[config.mk]
export PLATFORM = ihp-sg13g2
export DESIGN_NAME = multicycle_control
export DESIGN_NICKNAME = d
export VERILOG_FILES = /design/src/rtl/multicycle_control.sv
export SDC_FILE = /design/constraint.sdc
export NUM_CORES = 1
export LEC_CHECK = 0
export BUFFER_PORTS_ARGS = -buffer_cell sg13g2_buf_2
export CAP_MARGIN = 15
export CORE_MARGIN = 20
export CORE_UTILIZATION = 50
export DETAILED_ROUTE_END_ITERATION = 6
export MAX_ROUTING_LAYER = Metal4
export PLACE_DENSITY = 0.81
export SLEW_MARGIN = 30
export SYNTH_ARGS = -nofsm -noshare
export SYNTH_HDL_FRONTEND = slang
export SYNTH_SLANG_ARGS = --single-unit
[constraint.sdc]
create_clock -name clk -period 4.3 [get_ports clk]
set_clock_uncertainty 0.2 [all_clocks]
set_input_delay 0.86 -clock clk [delete_from_list [all_inputs] [get_ports clk]]
set_output_delay 0.86 -clock clk [all_outputs]
set_load 0.03 [all_outputs]
[src/rtl/multicycle_control.sv]
// multicycle_control
//   Moore control FSM for the multicycle RV64I core. It steps every
//   instruction through fetch / decode / execute / memory / write-back
//   and drives the select and enable lines of the shared datapath.
//   Optional feature macro: EBREAK_HALT_EN. When defined, EBREAK parks
//   the FSM in HALT. When undefined, the whole SYSTEM opcode is a no-op.
// Ports
//   clk, reset         clock, synchronous active-high reset
//   INSTR              IR contents (opcode [6:0], funct3 [14:12])
//   ZERO               ALU zero flag (branch resolution)
//   MEM_DONE           data memory handshake completion
//   IR_WRITE .. MEM_TO_REG  datapath controls
//   STATE              current state (debug)
//   ILLEGAL            sticky unknown-opcode flag
module multicycle_control (
    input  logic        clk,
    input  logic        reset,
    input  logic [31:0] INSTR,
    input  logic        ZERO,
    input  logic        MEM_DONE,
    output logic        IR_WRITE,
    output logic        PC_WRITE,
    output logic [1:0]  PC_SRC,
    output logic [1:0]  ALU_SRC_A,
    output logic [1:0]  ALU_SRC_B,
    output logic [1:0]  ALU_OP,
    output logic        ALUOUT_WRITE,
    output logic        MEM_READ,
    output logic        MEM_WRITE,
    output logic        MDR_WRITE,
    output logic        REG_WRITE,
    output logic [1:0]  MEM_TO_REG,
    output logic [3:0]  STATE,
    output logic        ILLEGAL
);
    typedef enum logic [3:0] {
        S_RST = 4'd0, S_FETCH = 4'd1, S_DECODE = 4'd2, S_EXEC_R = 4'd3,
        S_EXEC_I = 4'd4, S_ADDR = 4'd5, S_MEM_RD = 4'd6, S_WB_LOAD = 4'd7,
        S_MEM_WR = 4'd8, S_BRANCH = 4'd9, S_JAL = 4'd10, S_JALR = 4'd11,
        S_LUI = 4'd12, S_WB_ALU = 4'd13, S_HALT = 4'd14, S_TRAP = 4'd15
    } state_t;

    typedef struct packed {
        logic       ir_write;
        logic       pc_write;
        logic [1:0] pc_src;
        logic [1:0] alu_src_a;
        logic [1:0] alu_src_b;
        logic [1:0] alu_op;
        logic       aluout_write;
        logic       mem_read;
        logic       mem_write;
        logic       mdr_write;
        logic       reg_write;
        logic [1:0] mem_to_reg;
    } ctrl_t;

    localparam logic [6:0] OP_R = 7'b0110011, OP_I = 7'b0010011, OP_LD = 7'b0000011,
                           OP_ST = 7'b0100011, OP_BR = 7'b1100011, OP_JAL = 7'b1101111,
                           OP_JALR = 7'b1100111, OP_LUI = 7'b0110111, OP_SYS = 7'b1110011;

    state_t state, nxt;
    ctrl_t  ctrl;
    logic   br_take;

    function automatic state_t next_state(state_t s, logic [31:0] ir, logic done);
        state_t n;
        n = s;
        case (s)
            S_RST:    n = S_FETCH;
            S_FETCH:  n = S_DECODE;
            S_DECODE: begin
                case (ir[6:0])
                    OP_R:            n = S_EXEC_R;
                    OP_I:            n = S_EXEC_I;
                    OP_LD, OP_ST:    n = S_ADDR;
                    OP_BR:           n = S_BRANCH;
                    OP_JAL:          n = S_JAL;
                    OP_JALR:         n = S_JALR;
                    OP_LUI:          n = S_LUI;
`ifdef EBREAK_HALT_EN
                    OP_SYS:          n = ir[20] ? S_HALT : S_FETCH;
`else
                    OP_SYS:          n = S_FETCH;
`endif
                    default:         n = S_TRAP;
                endcase
            end
            S_EXEC_R, S_EXEC_I, S_LUI: n = S_WB_ALU;
            S_ADDR:   n = (ir[6:0] == OP_LD) ? S_MEM_RD : S_MEM_WR;
            S_MEM_RD: n = done ? S_WB_LOAD : S_MEM_RD;
            S_MEM_WR: n = done ? S_FETCH : S_MEM_WR;
            S_WB_LOAD, S_WB_ALU, S_BRANCH, S_JAL, S_JALR: n = S_FETCH;
            default:  n = s;  // HALT and TRAP hold until reset
        endcase
        return n;
    endfunction

    function automatic ctrl_t decode_ctrl(state_t s);
        ctrl_t c;
        c = '0;
        case (s)
            S_FETCH:   begin c.ir_write = 1'b1; c.pc_write = 1'b1; c.alu_src_b = 2'b01; end
            S_DECODE:  begin c.alu_src_a = 2'b10; c.alu_src_b = 2'b10; c.aluout_write = 1'b1; end
            S_EXEC_R:  begin c.alu_src_a = 2'b01; c.alu_op = 2'b10; c.aluout_write = 1'b1; end
            S_EXEC_I:  begin
                c.alu_src_a = 2'b01; c.alu_src_b = 2'b10; c.alu_op = 2'b11; c.aluout_write = 1'b1;
            end
            S_LUI:     begin c.alu_src_a = 2'b11; c.alu_src_b = 2'b10; c.aluout_write = 1'b1; end
            S_ADDR:    begin c.alu_src_a = 2'b01; c.alu_src_b = 2'b10; c.aluout_write = 1'b1; end
            S_WB_ALU:  c.reg_write = 1'b1;
            S_MEM_RD:  begin c.mem_read = 1'b1; c.mdr_write = 1'b1; end
            S_WB_LOAD: begin c.reg_write = 1'b1; c.mem_to_reg = 2'b01; end
            S_MEM_WR:  c.mem_write = 1'b1;
            // Branch PC_WRITE depends on ZERO in the same cycle, so it is
            // added combinationally below rather than registered here.
            S_BRANCH:  begin c.alu_src_a = 2'b01; c.alu_op = 2'b01; c.pc_src = 2'b01; end
            S_JAL:     begin
                c.reg_write = 1'b1; c.mem_to_reg = 2'b10; c.pc_write = 1'b1; c.pc_src = 2'b01;
            end
            S_JALR:    begin
                c.alu_src_a = 2'b01; c.alu_src_b = 2'b10; c.pc_src = 2'b10; c.pc_write = 1'b1;
                c.reg_write = 1'b1; c.mem_to_reg = 2'b10;
            end
            default:   c = '0;
        endcase
        return c;
    endfunction

    assign nxt = next_state(state, INSTR, MEM_DONE);

    // Outputs are registered from the next state so they line up with the
    // state they belong to without a decode stage after the state flops.
    always_ff @(posedge clk) begin
        if (reset) begin
            state   <= S_RST;
            ctrl    <= '0;
            ILLEGAL <= 1'b0;
        end else begin
            state <= nxt;
            ctrl  <= decode_ctrl(nxt);
            if (nxt == S_TRAP) ILLEGAL <= 1'b1;
        end
    end

    always_comb begin
        br_take = 1'b0;
        case (INSTR[14:12])
            3'b000:  br_take = ZERO;
            3'b001:  br_take = !ZERO;
            default: br_take = 1'b0;
        endcase
    end

    assign IR_WRITE     = ctrl.ir_write;
    assign PC_WRITE     = ctrl.pc_write | ((state == S_BRANCH) & br_take);
    assign PC_SRC       = ctrl.pc_src;
    assign ALU_SRC_A    = ctrl.alu_src_a;
    assign ALU_SRC_B    = ctrl.alu_src_b;
    assign ALU_OP       = ctrl.alu_op;
    assign ALUOUT_WRITE = ctrl.aluout_write;
    assign MEM_READ     = ctrl.mem_read;
    assign MEM_WRITE    = ctrl.mem_write;
    assign MDR_WRITE    = ctrl.mdr_write;
    assign REG_WRITE    = ctrl.reg_write;
    assign MEM_TO_REG   = ctrl.mem_to_reg;
    assign STATE        = state;

    // Operand fields are consumed by the datapath, not by the control.
    logic unused_instr;
    assign unused_instr = &{1'b0, INSTR[31:15], INSTR[11:7]};
endmodule
==> summary.txt, run 1 <==
Run status
  – Status: complete, no violations

Critical path
  – Worst path slowest cell: nor4_1
  – CP most frequent cell: buf_2
  – Worst setup SP type: input pin
  – CP Buf/Inv Count: 2
  – Slowest stage delay, CP: 0.17 ns
  – Cell family with most CP delay: simple AND/OR/NAND/NOR gates
  – CP Data Required Time: 3.24 ns
  – Setup Crit Path Kind: in2out
  – Arrival time worst endpoint: 1.35 ns
  – Critical path origin: INSTR[13]
  – Critical Path End Type: primary output
  – Critical Path Fanout Max: 1
  – R2r startpoint: STATE[3]
  – Critical-path cell list: buf_2 -> nor4_1 -> a21o_1 -> buf_2

Cells and area
  – Final #Nets: 239
  – Final Cell Area: 0.002703 sq mm
  – Storage cell area: 0.001029 sq mm
  – Ant. Diodes: 0
  – Final Instance Count excl. Fillers: 204
  – Fraction of layout cells with a size suffix above 1: 24.02%
  – Area grow syn2layout: 14.70%
  – Filler instances: 228
  – Core Util, Final: 61.72%
  – Multi-input gate area: 0.001047 sq mm

Die
  – Die area: 0.01181 sq mm
  – Row count: 17
  – Initial Util: 53.81%
  – Core box area: 0.004380 sq mm
  – Die Width: 108.7 microns
  – Die Y: 108.7 microns
  – Tap cell count: 0
  – Num ports: 58

Place
  – GPL Wtd Cong: 0.6362
  – Dpl ws: 1.754 ns
  – Placed insts: 196
  – IO Port Bufs: 35
  – Placed Area: 0.002642 sq mm
  – DPL Wire Length: 3.844 mm

Power
  – Part of the power in registers: 42.9%
  – Combinational share of power: 49.6%
  – Worst vdd ir: 4.054 mV
  – Total chip power: 858.1 uW
  – Pwr/cell area: 317.4 mW/mm^2
  – Power Internal: 521.3 uW
  – P_leak: 118.0 nW
  – Switch Pwr: 336.8 uW
  – Sw Share: 39.24%
  – Clk pwr share: 7.5%

GRT
  – First-pass GRT wire length: 7.365 mm
  – Grt ovf: 0
  – Initial antenna violation count: 0
  – Vias in the first global route: 1168
  – Total track usage: 7.656%
  – Largest net degree at the start of global routing: 9

Detailed routing
  – Drt drc: 0
  – Via density: 5.691
  – WL/cell: 22.45 microns
  – Post-Route WL: 4.579 mm
  – Metal2 WL: 2.613 mm
  – 1st-iter DRT viols: 80
  – First-pass iteration count of the detailed router: 4
  – DR WL Metal3: 1.759 mm
  – Antenna Nets Post-Route: 0
  – Via count: 1161
  – Routed Metal4 length: 207 microns

CTS
  – Clock Tree Root: buf_2
  – Post-CTS Resized: 0
  – Deepest clock path buffer count: 2
  – Postcts setup bufs: 0
  – Clk sink count: 21
  – CTS Hold Bufs: 0
  – CTS H-Tree Depth: 2
  – CTS buffer count: 5
  – TritonCTS clock tree: built
  – Clk slew on worst S/H paths: 0.07 ns
  – Clk Latency, worst-skew pair: 0.18 ns

Yosys
  – Mapped cell area: 0.002357 sq mm
  – Yosys Warn Count: 1
  – Netlist cell types: 35
  – Main area contributors after synthesis: dfrbpq_1 44%, nor2_1 5.2%, a21oi_1 4.6%, buf_1 4.0%, buf_8 4.0%
  – Synth Flop Type: dfrbpq_1
  – Yosys reg bits: 21
  – Most frequent cell after synthesis: dfrbpq_1
  – Yosys top cell by area: dfrbpq_1
  – Synth cell count leaders: 21 x dfrbpq_1, 17 x nor2_1, 13 x buf_1, 12 x a21oi_1, 10 x nor3_1
  – Syn_area_per_cell: 15.30 sq um
  – Sequential fraction of the synthesis area: 43.65%
  – Top-area cell type share of the netlist area: 43.65%
  – Synth Instances: 154

STA
  – Max-slew violation count: 0
  – RSZ-0062 raised after global routing: no
  – Relative slew slack: 85.31%
  – Final min period: 2.408 ns
  – Post-Route Setup TNS: 0 ns
  – Final period util: 56.00%
  – Fmax: 415.3 MHz
  – Slew @ Worst Pin: 0.3684 ns
  – Final setup fails: 0
  – Final Hold Violating Endpoints: 0
  – Worst hold margin: 0.1133 ns
  – Max-fanout violation count: 0
  – Setup ws final: 1.892 ns

Flow run
  – Total of max-cap violations: 0

Worst hold path
  – Min-delay src: ILLEGAL
  – Hold WC Path Type: reg2reg
worst min-delay path, cell delays in order, from the launching register on:
cell and delay, ns:
dfrbpq_1 0.19, nor2_1 0.06, nor2_1 0.03
registers in the layout, indices dropped and copies added, names as in the netlist, 2 cells and up:
register / count
MEM_TO_REG: 2
PC_SRC: 2
ALU_OP: 2
ALU_SRC_B: 2
ALU_SRC_A: 2
STATE: 4
layout by cell type, fill, tap and decap left out, types with 2 or more instances in the layout:
master    synthesis  final
buf_2             2     40
dfrbpq_1         21     21
tiehi             1     21
nor2_1           17     17
a21oi_1          12     12
inv_1             7     10
nor3_1           10     10
o21ai_1           9      9
buf_1            13      8
nand2b_1          6      6
nand2_1           6      6
a221oi_1          5      5
a21o_1            4      4
and2_1            4      4
nor4_1            3      3
nor2b_1           3      3
or2_1             3      3
nand2b_2          2      2
or3_1             2      2
nor3_2            2      2
nand3_1           2      2
nor2b_2           2      2
a22oi_1           2      2
power by group through the flow:
stage | sequential [mW] | clock [mW] | combinational [mW]
6_report | 0.368 | 0.0644 | 0.426
5_1_grt | 0.372 | 0.0757 | 0.465
4_1_cts | 0.368 | 0.0681 | 0.423
3_5_place_dp | 0.374 | 0 | 0.422
3_3_place_gp | 0.371 | 0 | 0.402
2_1_floorplan | 0.394 | 0 | 0.339
cell type report:
class	instances	area share (%)
Clock buffer	5	1.678
Clock inverter	3	0.6040
Inverter	7	1.409
Multi-Input combinational cell	104	38.72
Sequential cell	21	38.05
Tie cell	21	5.638
Timing Repair Buffer	43	13.89
worst paths after layout:
check                                 end  slack, ns  cells past startpoint
worst max-delay path             PC_WRITE       1.89                      4
worst max register to register  ALU_OP[0]       2.46                      9
worst min-delay path              ILLEGAL       0.11                      2
worst min register to register    ILLEGAL       0.11                      2
kinds of logic after synthesis:
group | share of synthesized area, %
mux | 0.7698
buf+inv | 11.62
other cells | 0.3079
compound gates | 14.85
simple gates | 27.56
flops | 43.65
xor+xnor | 1.232
routing by layer:
metal   global-route usage (%)  part of all wire (%)
Metal2                   15.61                    57
Metal3                   7.288                    38
Metal4                  0.2011                   4.5
Metal5                       -                     0
Note: power is estimated with default switching activity, not from simulation.
==> run 2: changes to the inputs <==
- ABC_AREA: default -> 1
- PLACE_DENSITY: 0.81 -> 0.82
- clock period: 4.3 -> 2.35 ns (I/O delays scaled with it)
==> run 2 against run 1 <==
  * Flip-flop and latch count is the same
  * First-iteration DRC count down 41%
  * Sequential share of layout area shrank 1.1 points
  * Clock-buffer cell count unchanged
  * Critical endpoint is now ALU_SRC_A[1]
==> summary.txt, run 2 <==
Run status
  – Status: complete, no violations

Power
  – Total chip power: 1.445 mW (+68%)
  – Worst vdd ir: 6.207 mV (+53%)
  – Combinational share of power: 47.5% (-2.1 points)
  – Clk pwr share: 8.4% (+0.9 points)
  – Part of the power in registers: 44.1% (+1.2 points)
  – Power Internal: 896.5 uW (+72%)
  – Pwr/cell area: 519.1 mW/mm^2 (+64%)
  – Switch Pwr: 548.1 uW (+63%)
  – Sw Share: 37.94% (-1.3 points)
  – P_leak: 108.2 nW (-8.3%)

Critical path
  – Critical Path Fanout Max: 6 (+5)
  – R2r startpoint: STATE[2]
  – Cells on worst reg2reg path: 11 (+2)
  – CP Data Required Time: 2.23 ns (-1.01 ns)
  – Arrival time worst endpoint: 1.68 ns (+0.33 ns)
  – Critical Path End Type: register
  – Worst setup SP type: input pin
  – R2r setup slk: 0.63 ns (-1.83 ns)
  – Terminus of the critical flop-to-flop path: ALU_SRC_A[1]
  – Setup Crit Path Kind: in2reg

STA
  – Max-fanout violation count: 0 (unchanged)
  – Slew @ Worst Pin: 0.2425 ns (-0.1258 ns)
  – Final period util: 76.42%
  – Final setup fails: 0 (unchanged)
  – Max-slew violation count: 0 (unchanged)
  – RSZ-0062 raised after global routing: no
  – Final min period: 1.796 ns
  – Relative slew slack: 90.33% (+5.0 points)
  – Fmax: 556.8 MHz
  – Final Hold Violating Endpoints: 0 (unchanged)
  – Post-Route Setup TNS: 0 ns (unchanged)

Yosys
  – Syn_area_per_cell: 13.36 sq um (-13%)
  – Main area contributors after synthesis: dfrbpq_1 44%, nand2_1 9.3%, nor2_1 8.4%, nand2_2 4.7%, nand3_1 4.3%
  – Synth Instances: 175 (+14%)
  – Synth Flop Type: dfrbpq_1
  – Netlist cell types: 27 (-23%)
  – Most frequent cell after synthesis: nand2_1
  – Yosys top cell by area: dfrbpq_1
  – Synth cell count leaders: 30 x nand2_1, 27 x nor2_1, 21 x dfrbpq_1, 16 x inv_1, 13 x buf_1
  – Yosys reg bits: 21 (unchanged)
  – Top-area cell type share of the netlist area: 43.99% (+0.34 points)
  – Sequential fraction of the synthesis area: 43.99% (+0.34 points)
  – Yosys Warn Count: 1 (unchanged)
  – Mapped cell area: 0.002339 sq mm (-0.77%)

Die
  – Row count: 17 (unchanged)
  – Die Width: 108.4 microns (-0.24%)
  – Initial Util: 53.40% (-0.41 points)
  – Die area: 0.01175 sq mm (-0.49%)
  – Num ports: 58 (unchanged)
  – Tap cell count: 0 (unchanged)
  – Core box area: 0.004380 sq mm (unchanged)
  – Die Y: 108.4 microns (-0.24%)

CTS
  – Clk slew on worst S/H paths: 0.07 ns (about the same)
  – CTS buffer count: 5 (unchanged)
  – Clk Latency, worst-skew pair: 0.19 ns (about the same)
  – Postcts setup bufs: 0 (unchanged)
  – Post-CTS Resized: 0 (unchanged)
  – TritonCTS clock tree: built
  – Deepest clock path buffer count: 2 (unchanged)
  – Clock Tree Root: buf_2
  – Clk sink count: 21 (unchanged)
  – CTS H-Tree Depth: 2 (unchanged)
  – CTS Hold Bufs: 0 (unchanged)

Cells and area
  – Largest register FFs: 4 (unchanged)
  – Ant. Diodes: 0 (unchanged)
  – Core Util, Final: 63.55% (+1.8 points)
  – Commonest non-fill, non-tap cell in the layout: buf_2
  – Fraction of layout cells with a size suffix above 1: 29.07% (+5.1 points)
  – Most frequent cells in the layout: 40 x buf_2, 30 x nand2_1, 27 x nor2_1
  – Area grow syn2layout: 19.01%
  – Final #Nets: 262 (+9.6%)

Detailed routing
  – Antenna Nets Post-Route: 0 (unchanged)
  – WL/cell: 17.86 microns (-20%)
  – Routed Metal4 length: 76 microns (-63%)
  – Drt drc: 0 (unchanged)
  – Metal2 WL: 2.263 mm (-13%)
  – Post-Route WL: 4.054 mm (-11%)
  – Via count: 1114 (-4.0%)
  – Via density: 4.907 (-14%)
  – DR WL Metal3: 1.714 mm (-2.6%)
  – 1st-iter DRT viols: 47 (-41%)
  – First-pass iteration count of the detailed router: 7 (+3)

Place
  – DPL Wire Length: 3.419 mm (-11%)
  – IO Port Bufs: 35 (unchanged)
  – GPL Wtd Cong: 0.6512 (+2.4%)

Worst hold path
  – Hold WC Path Type: reg2reg
  – Min-delay src: ILLEGAL
  – Hold Path Stages: 2 (unchanged)
  – Worst Hold Path EP: ILLEGAL

GRT
  – Total track usage: 6.994% (-0.66 points)
  – First-pass GRT wire length: 6.667 mm (-9.5%)
  – Grt ovf: 0 (unchanged)
  – Initial antenna violation count: 0 (unchanged)
  – Largest net degree at the start of global routing: 8 (-1)
  – Vias in the first global route: 1107 (-5.2%)

Flow run
  – Total of max-cap violations: 0 (unchanged)
-- run 2: changes by cell type after synthesis, sizes merged, moves of 8 or more --
cell / previous run / this run
buf: 21 / 13
inv: 7 / 17
nand2: 6 / 40
nand3: 2 / 11
nor2: 18 / 34
o21ai: 9 / 1
-- run 2: metrics by stage --
| stage | hold WS [ns] | std cells | setup slack, ns | cell area (sq um) |
|---|---|---|---|---|
| floorplan | 0.1530 | 195 | 0.5854 | 2484 |
| global placement | 0.07376 | 219 | 0.3629 | 2722 |
| detailed placement | 0.07864 | 219 | 0.3510 | 2722 |
| CTS | 0.09951 | 227 | 0.5584 | 2783 |
| global route | 0.1169 | 227 | 0.4182 | 2783 |
| finish | 0.09429 | 227 | 0.5541 | 2783 |
-- run 2: kinds of logic (layout without fill, tap and decap cells) --
group,after synthesis,count (layout),share of synthesized area (%)
other,1,21,0.3103
AO/OA/AOI/OAI,13,13,5.972
buffers and inverters,30,62,8.068
flip-flops,21,21,43.99
XOR/XNOR,1,1,0.6206
AND/OR/NAND/NOR,109,109,41.04
-- run 2: worst max path at each step --
| stage | startpoint | end | slack (ns) | depth (start not counted) |
|---|---|---|---|---|
| finish | INSTR[2] | ALU_SRC_A[1] | 0.55 | 13 |
| global route | INSTR[2] | ALU_SRC_A[1] | 0.42 | 14 |
| CTS | INSTR[2] | ALU_SRC_A[1] | 0.56 | 13 |
| detailed placement | INSTR[2] | ALU_SRC_A[1] | 0.35 | 12 |
| global placement | INSTR[2] | ALU_SRC_A[0] | 0.36 | 14 |
| floorplan | INSTR[2] | ALU_SRC_A[0] | 0.59 | 11 |
-- run 2: area by class of cell --
type | instances | area [sq um]
tie cells | 21 | 152.4
multi-input cells | 123 | 1114
clock buffers | 5 | 45.36
fillers | 254 | 1597
clock inverters | 3 | 16.33
flip-flops and latches | 21 | 1029
repair buffers | 37 | 332.0
inverters | 17 | 94.35
-- run 2: routing by layer --
metal | vias to the layer above | GRT usage [%] | share of wire (%)
Metal4 | 0 | 0 | 1.9
Metal5 | - | - | 0
Metal3 | 14 | 7.738 | 42
Metal2 | 463 | 12.99 | 56
Metal1 | 637 | - | -
-- run 2: power groups by stage --
| stage | clock network (mW) | registers, mW | logic (mW) |
|---|---|---|---|
| 2_1_floorplan | 0 | 0.680 | 0.497 |
| 3_3_place_gp | 0 | 0.646 | 0.672 |
| 3_5_place_dp | 0 | 0.647 | 0.686 |
| 4_1_cts | 0.126 | 0.638 | 0.689 |
| 5_1_grt | 0.140 | 0.642 | 0.757 |
| 6_report | 0.121 | 0.638 | 0.686 |
-- run 2: critical path, cell delays in order --
cell      delay (ns)
buf_2           0.06
inv_2           0.02
nand3_1         0.16
nand2b_2        0.18
nand2_1         0.05
nand2_1         0.05
nand2_1         0.06
nand2_2         0.12
nor2b_1         0.13
nand2_2         0.05
nand3_1         0.14
nor3_2          0.14
nor3_2          0.06
==> run 3: changes to the inputs <==
- ABC_AREA: 1 -> 0
- PLACE_DENSITY: 0.82 -> 0.81
- clock period: 2.35 -> 1.8 ns (I/O delays scaled with it)
==> run 3 against run 2 <==
  * Cell count decreased by 4.8%
  * Combinational power rose by 59%
  * Core utilization up 0.37 points
  * Via count up 13%
  * Sequential power grew 39%
  * First-iteration DRC count up 87%
  * Clock-buffer cell count did not move
  * Largest cell class unchanged
  * Largest power group unchanged
==> summary.txt, run 3 (synthesized netlist as in run 1, its figures left out) <==
STA
  – Max-fanout violation count: 0 (unchanged)
  – Relative slew slack: 90.68% (+0.35 points)
  – Final Hold Violating Endpoints: 0 (unchanged)
  – Final period util: 95.45%
  – Fmax: 582.1 MHz
  – Final setup fails: 0 (unchanged)
  – RSZ-0062 raised after global routing: no
  – Post-Route Setup TNS: 0 ns (unchanged)
  – Max-slew violation count: 0 (unchanged)
  – Slew @ Worst Pin: 0.2338 ns (-0.008732 ns)
  – Final min period: 1.718 ns

Detailed routing
  – 1st-iter DRT viols: 88 (+87%)
  – Drt drc: 0 (unchanged)
  – WL/cell: 23.31 microns (+31%)
  – Via density: 5.824 (+19%)
  – Via count: 1258 (+13%)
  – First-pass iteration count of the detailed router: 4 (-3)
  – Post-Route WL: 5.035 mm (+24%)
  – Antenna Nets Post-Route: 0 (unchanged)

CTS
  – Clock Tree Root: buf_2
  – TritonCTS clock tree: built
  – CTS Hold Bufs: 0 (unchanged)
  – Clk slew on worst S/H paths: 0.06 ns (about the same)
  – Deepest clock path buffer count: 2 (unchanged)
  – CTS buffer count: 5 (unchanged)
  – Clk sink count: 21 (unchanged)
  – CTS H-Tree Depth: 2 (unchanged)
  – Clk Latency, worst-skew pair: 0.19 ns (about the same)

Die
  – Core box area: 0.004380 sq mm (unchanged)
  – Die area: 0.01181 sq mm (+0.49%)
  – Die Y: 108.7 microns (+0.24%)
  – Initial Util: 53.81% (+0.41 points)
  – Die Width: 108.7 microns (+0.24%)
  – Tap cell count: 0 (unchanged)
  – Row count: 17 (unchanged)
  – Num ports: 58 (unchanged)

Cells and area
  – Largest register FFs: 4 (unchanged)
  – Commonest non-fill, non-tap cell in the layout: buf_2
  – Area grow syn2layout: 18.78%
  – Most frequent cells in the layout: 45 x buf_2, 21 x dfrbpq_1, 21 x tiehi
  – Fraction of layout cells with a size suffix above 1: 25.00% (-4.1 points)
  – Final Instance Count excl. Fillers: 216 (-4.8%)
  – Final Cell Area: 0.002800 sq mm (+0.59%)
  – Ant. Diodes: 0 (unchanged)
  – Final #Nets: 251 (-4.2%)

Flow run
  – Total of max-cap violations: 0 (unchanged)

GRT
  – Initial antenna violation count: 0 (unchanged)
  – Largest net degree at the start of global routing: 9 (+1)
  – First-pass GRT wire length: 8.013 mm (+20%)
  – Grt ovf: 0 (unchanged)
  – Vias in the first global route: 1223 (+10%)
  – Total track usage: 8.474% (+1.5 points)

Worst hold path
  – Hold WC Path Type: in2reg
  – Hold Path Stages: 2 (unchanged)

Critical path
  – CP Data Required Time: 1.66 ns (-0.57 ns)
  – Setup Crit Path Kind: in2reg
  – Cells on worst reg2reg path: 9 (-2)
  – Arrival time worst endpoint: 1.58 ns (-0.10 ns)
  – Critical Path End Type: register
  – Critical Path Fanout Max: 5 (-1)
  – Worst setup SP type: input pin

Place
  – Placed insts: 205 (-6.4%)
  – GPL Wtd Cong: 0.6349 (-2.5%)
  – DPL Wire Length: 4.173 mm (+22%)
  – Placed Area: 0.002711 sq mm (-0.40%)
  – IO Port Bufs: 35 (unchanged)

Power
  – Total chip power: 2.130 mW (+47%)
  – Worst vdd ir: 5.228 mV (-16%)
  – P_leak: 109.8 nW (+1.5%)
  – Pwr/cell area: 760.8 mW/mm^2 (+47%)

Run status
  – Status: complete, no violations
-- run 3: changes by cell type in the layout (fill, tap and decap cells not counted), sizes merged, moves of 3 or more --
| cell | change |
|---|---|
| or2 | +3 |
| o21ai | +8 |
| nand2b | +5 |
| nand3 | -9 |
| a21o | +3 |
| and2 | +3 |
| a221oi | +5 |
| nor3 | +4 |
| nor2 | -16 |
| a21oi | +3 |
| buf | +18 |
| nand2 | -34 |
| inv | -10 |
-- run 3: metrics by stage --
step	setup WS [ns]	utilization (%)	hold WS [ns]
after CTS	0.07103	63.30	0.1144
after global placement	-0.06388	61.89	0.09457
after floorplan	0.2345	-	0.1697
after global routing	0.005792	63.92	0.1050
final	0.08198	63.92	0.1203
after detailed placement	-0.1158	61.89	0.1099
-- run 3: worst max-delay path, stage by stage --
cell and delay [ns]:
buf_2 0.06, nand3b_1 0.22, or4_1 0.25, a21oi_2 0.12
a221oi_1 0.07, buf_2 0.12, buf_2 0.10, nor2b_2 0.08
o21ai_1 0.10, a21oi_1 0.11
-- run 3: final timing paths --
kind | slack [ns] | from | to
worst min register to register | 0.13 | ILLEGAL | ILLEGAL
worst max-delay path | 0.08 | INSTR[3] | ALU_SRC_A[0]
worst min-delay path | 0.12 | reset | ILLEGAL
worst max register to register | 0.14 | STATE[0] | ALU_SRC_A[0]
-- run 3: cell type report --
class | instances | area [sq um]
Timing Repair Buffer | 55 | 471.7
Sequential cell | 21 | 1029
Tie cell | 21 | 152.4
Inverter | 7 | 38.10
Multi-Input combinational cell | 104 | 1047
Fill cell | 239 | 1580
Clock inverter | 3 | 16.33
Clock buffer | 5 | 45.36
-- run 3: repair_timing --
item	in CTS	in global routing
setup endpoints to repair	0	4
setup buffers	0	3
resized for setup	0	1
-- run 3: power breakdown --
group | internal [mW] | total (mW) | switching [mW]
combinational | 0.397 | 1.09 | 0.688
clock | 0.0605 | 0.159 | 0.0983
sequential | 0.836 | 0.886 | 0.0495
total | 1.29 | 2.13 | 0.836
-- run 3: per-layer routing --
metal	routed length (microns)	vias up	global-route usage, %
Metal5	0	-	-
Metal4	304	0	0
Metal3	1882	66	8.154
Metal2	2848	559	17.38
Metal1	-	633	-
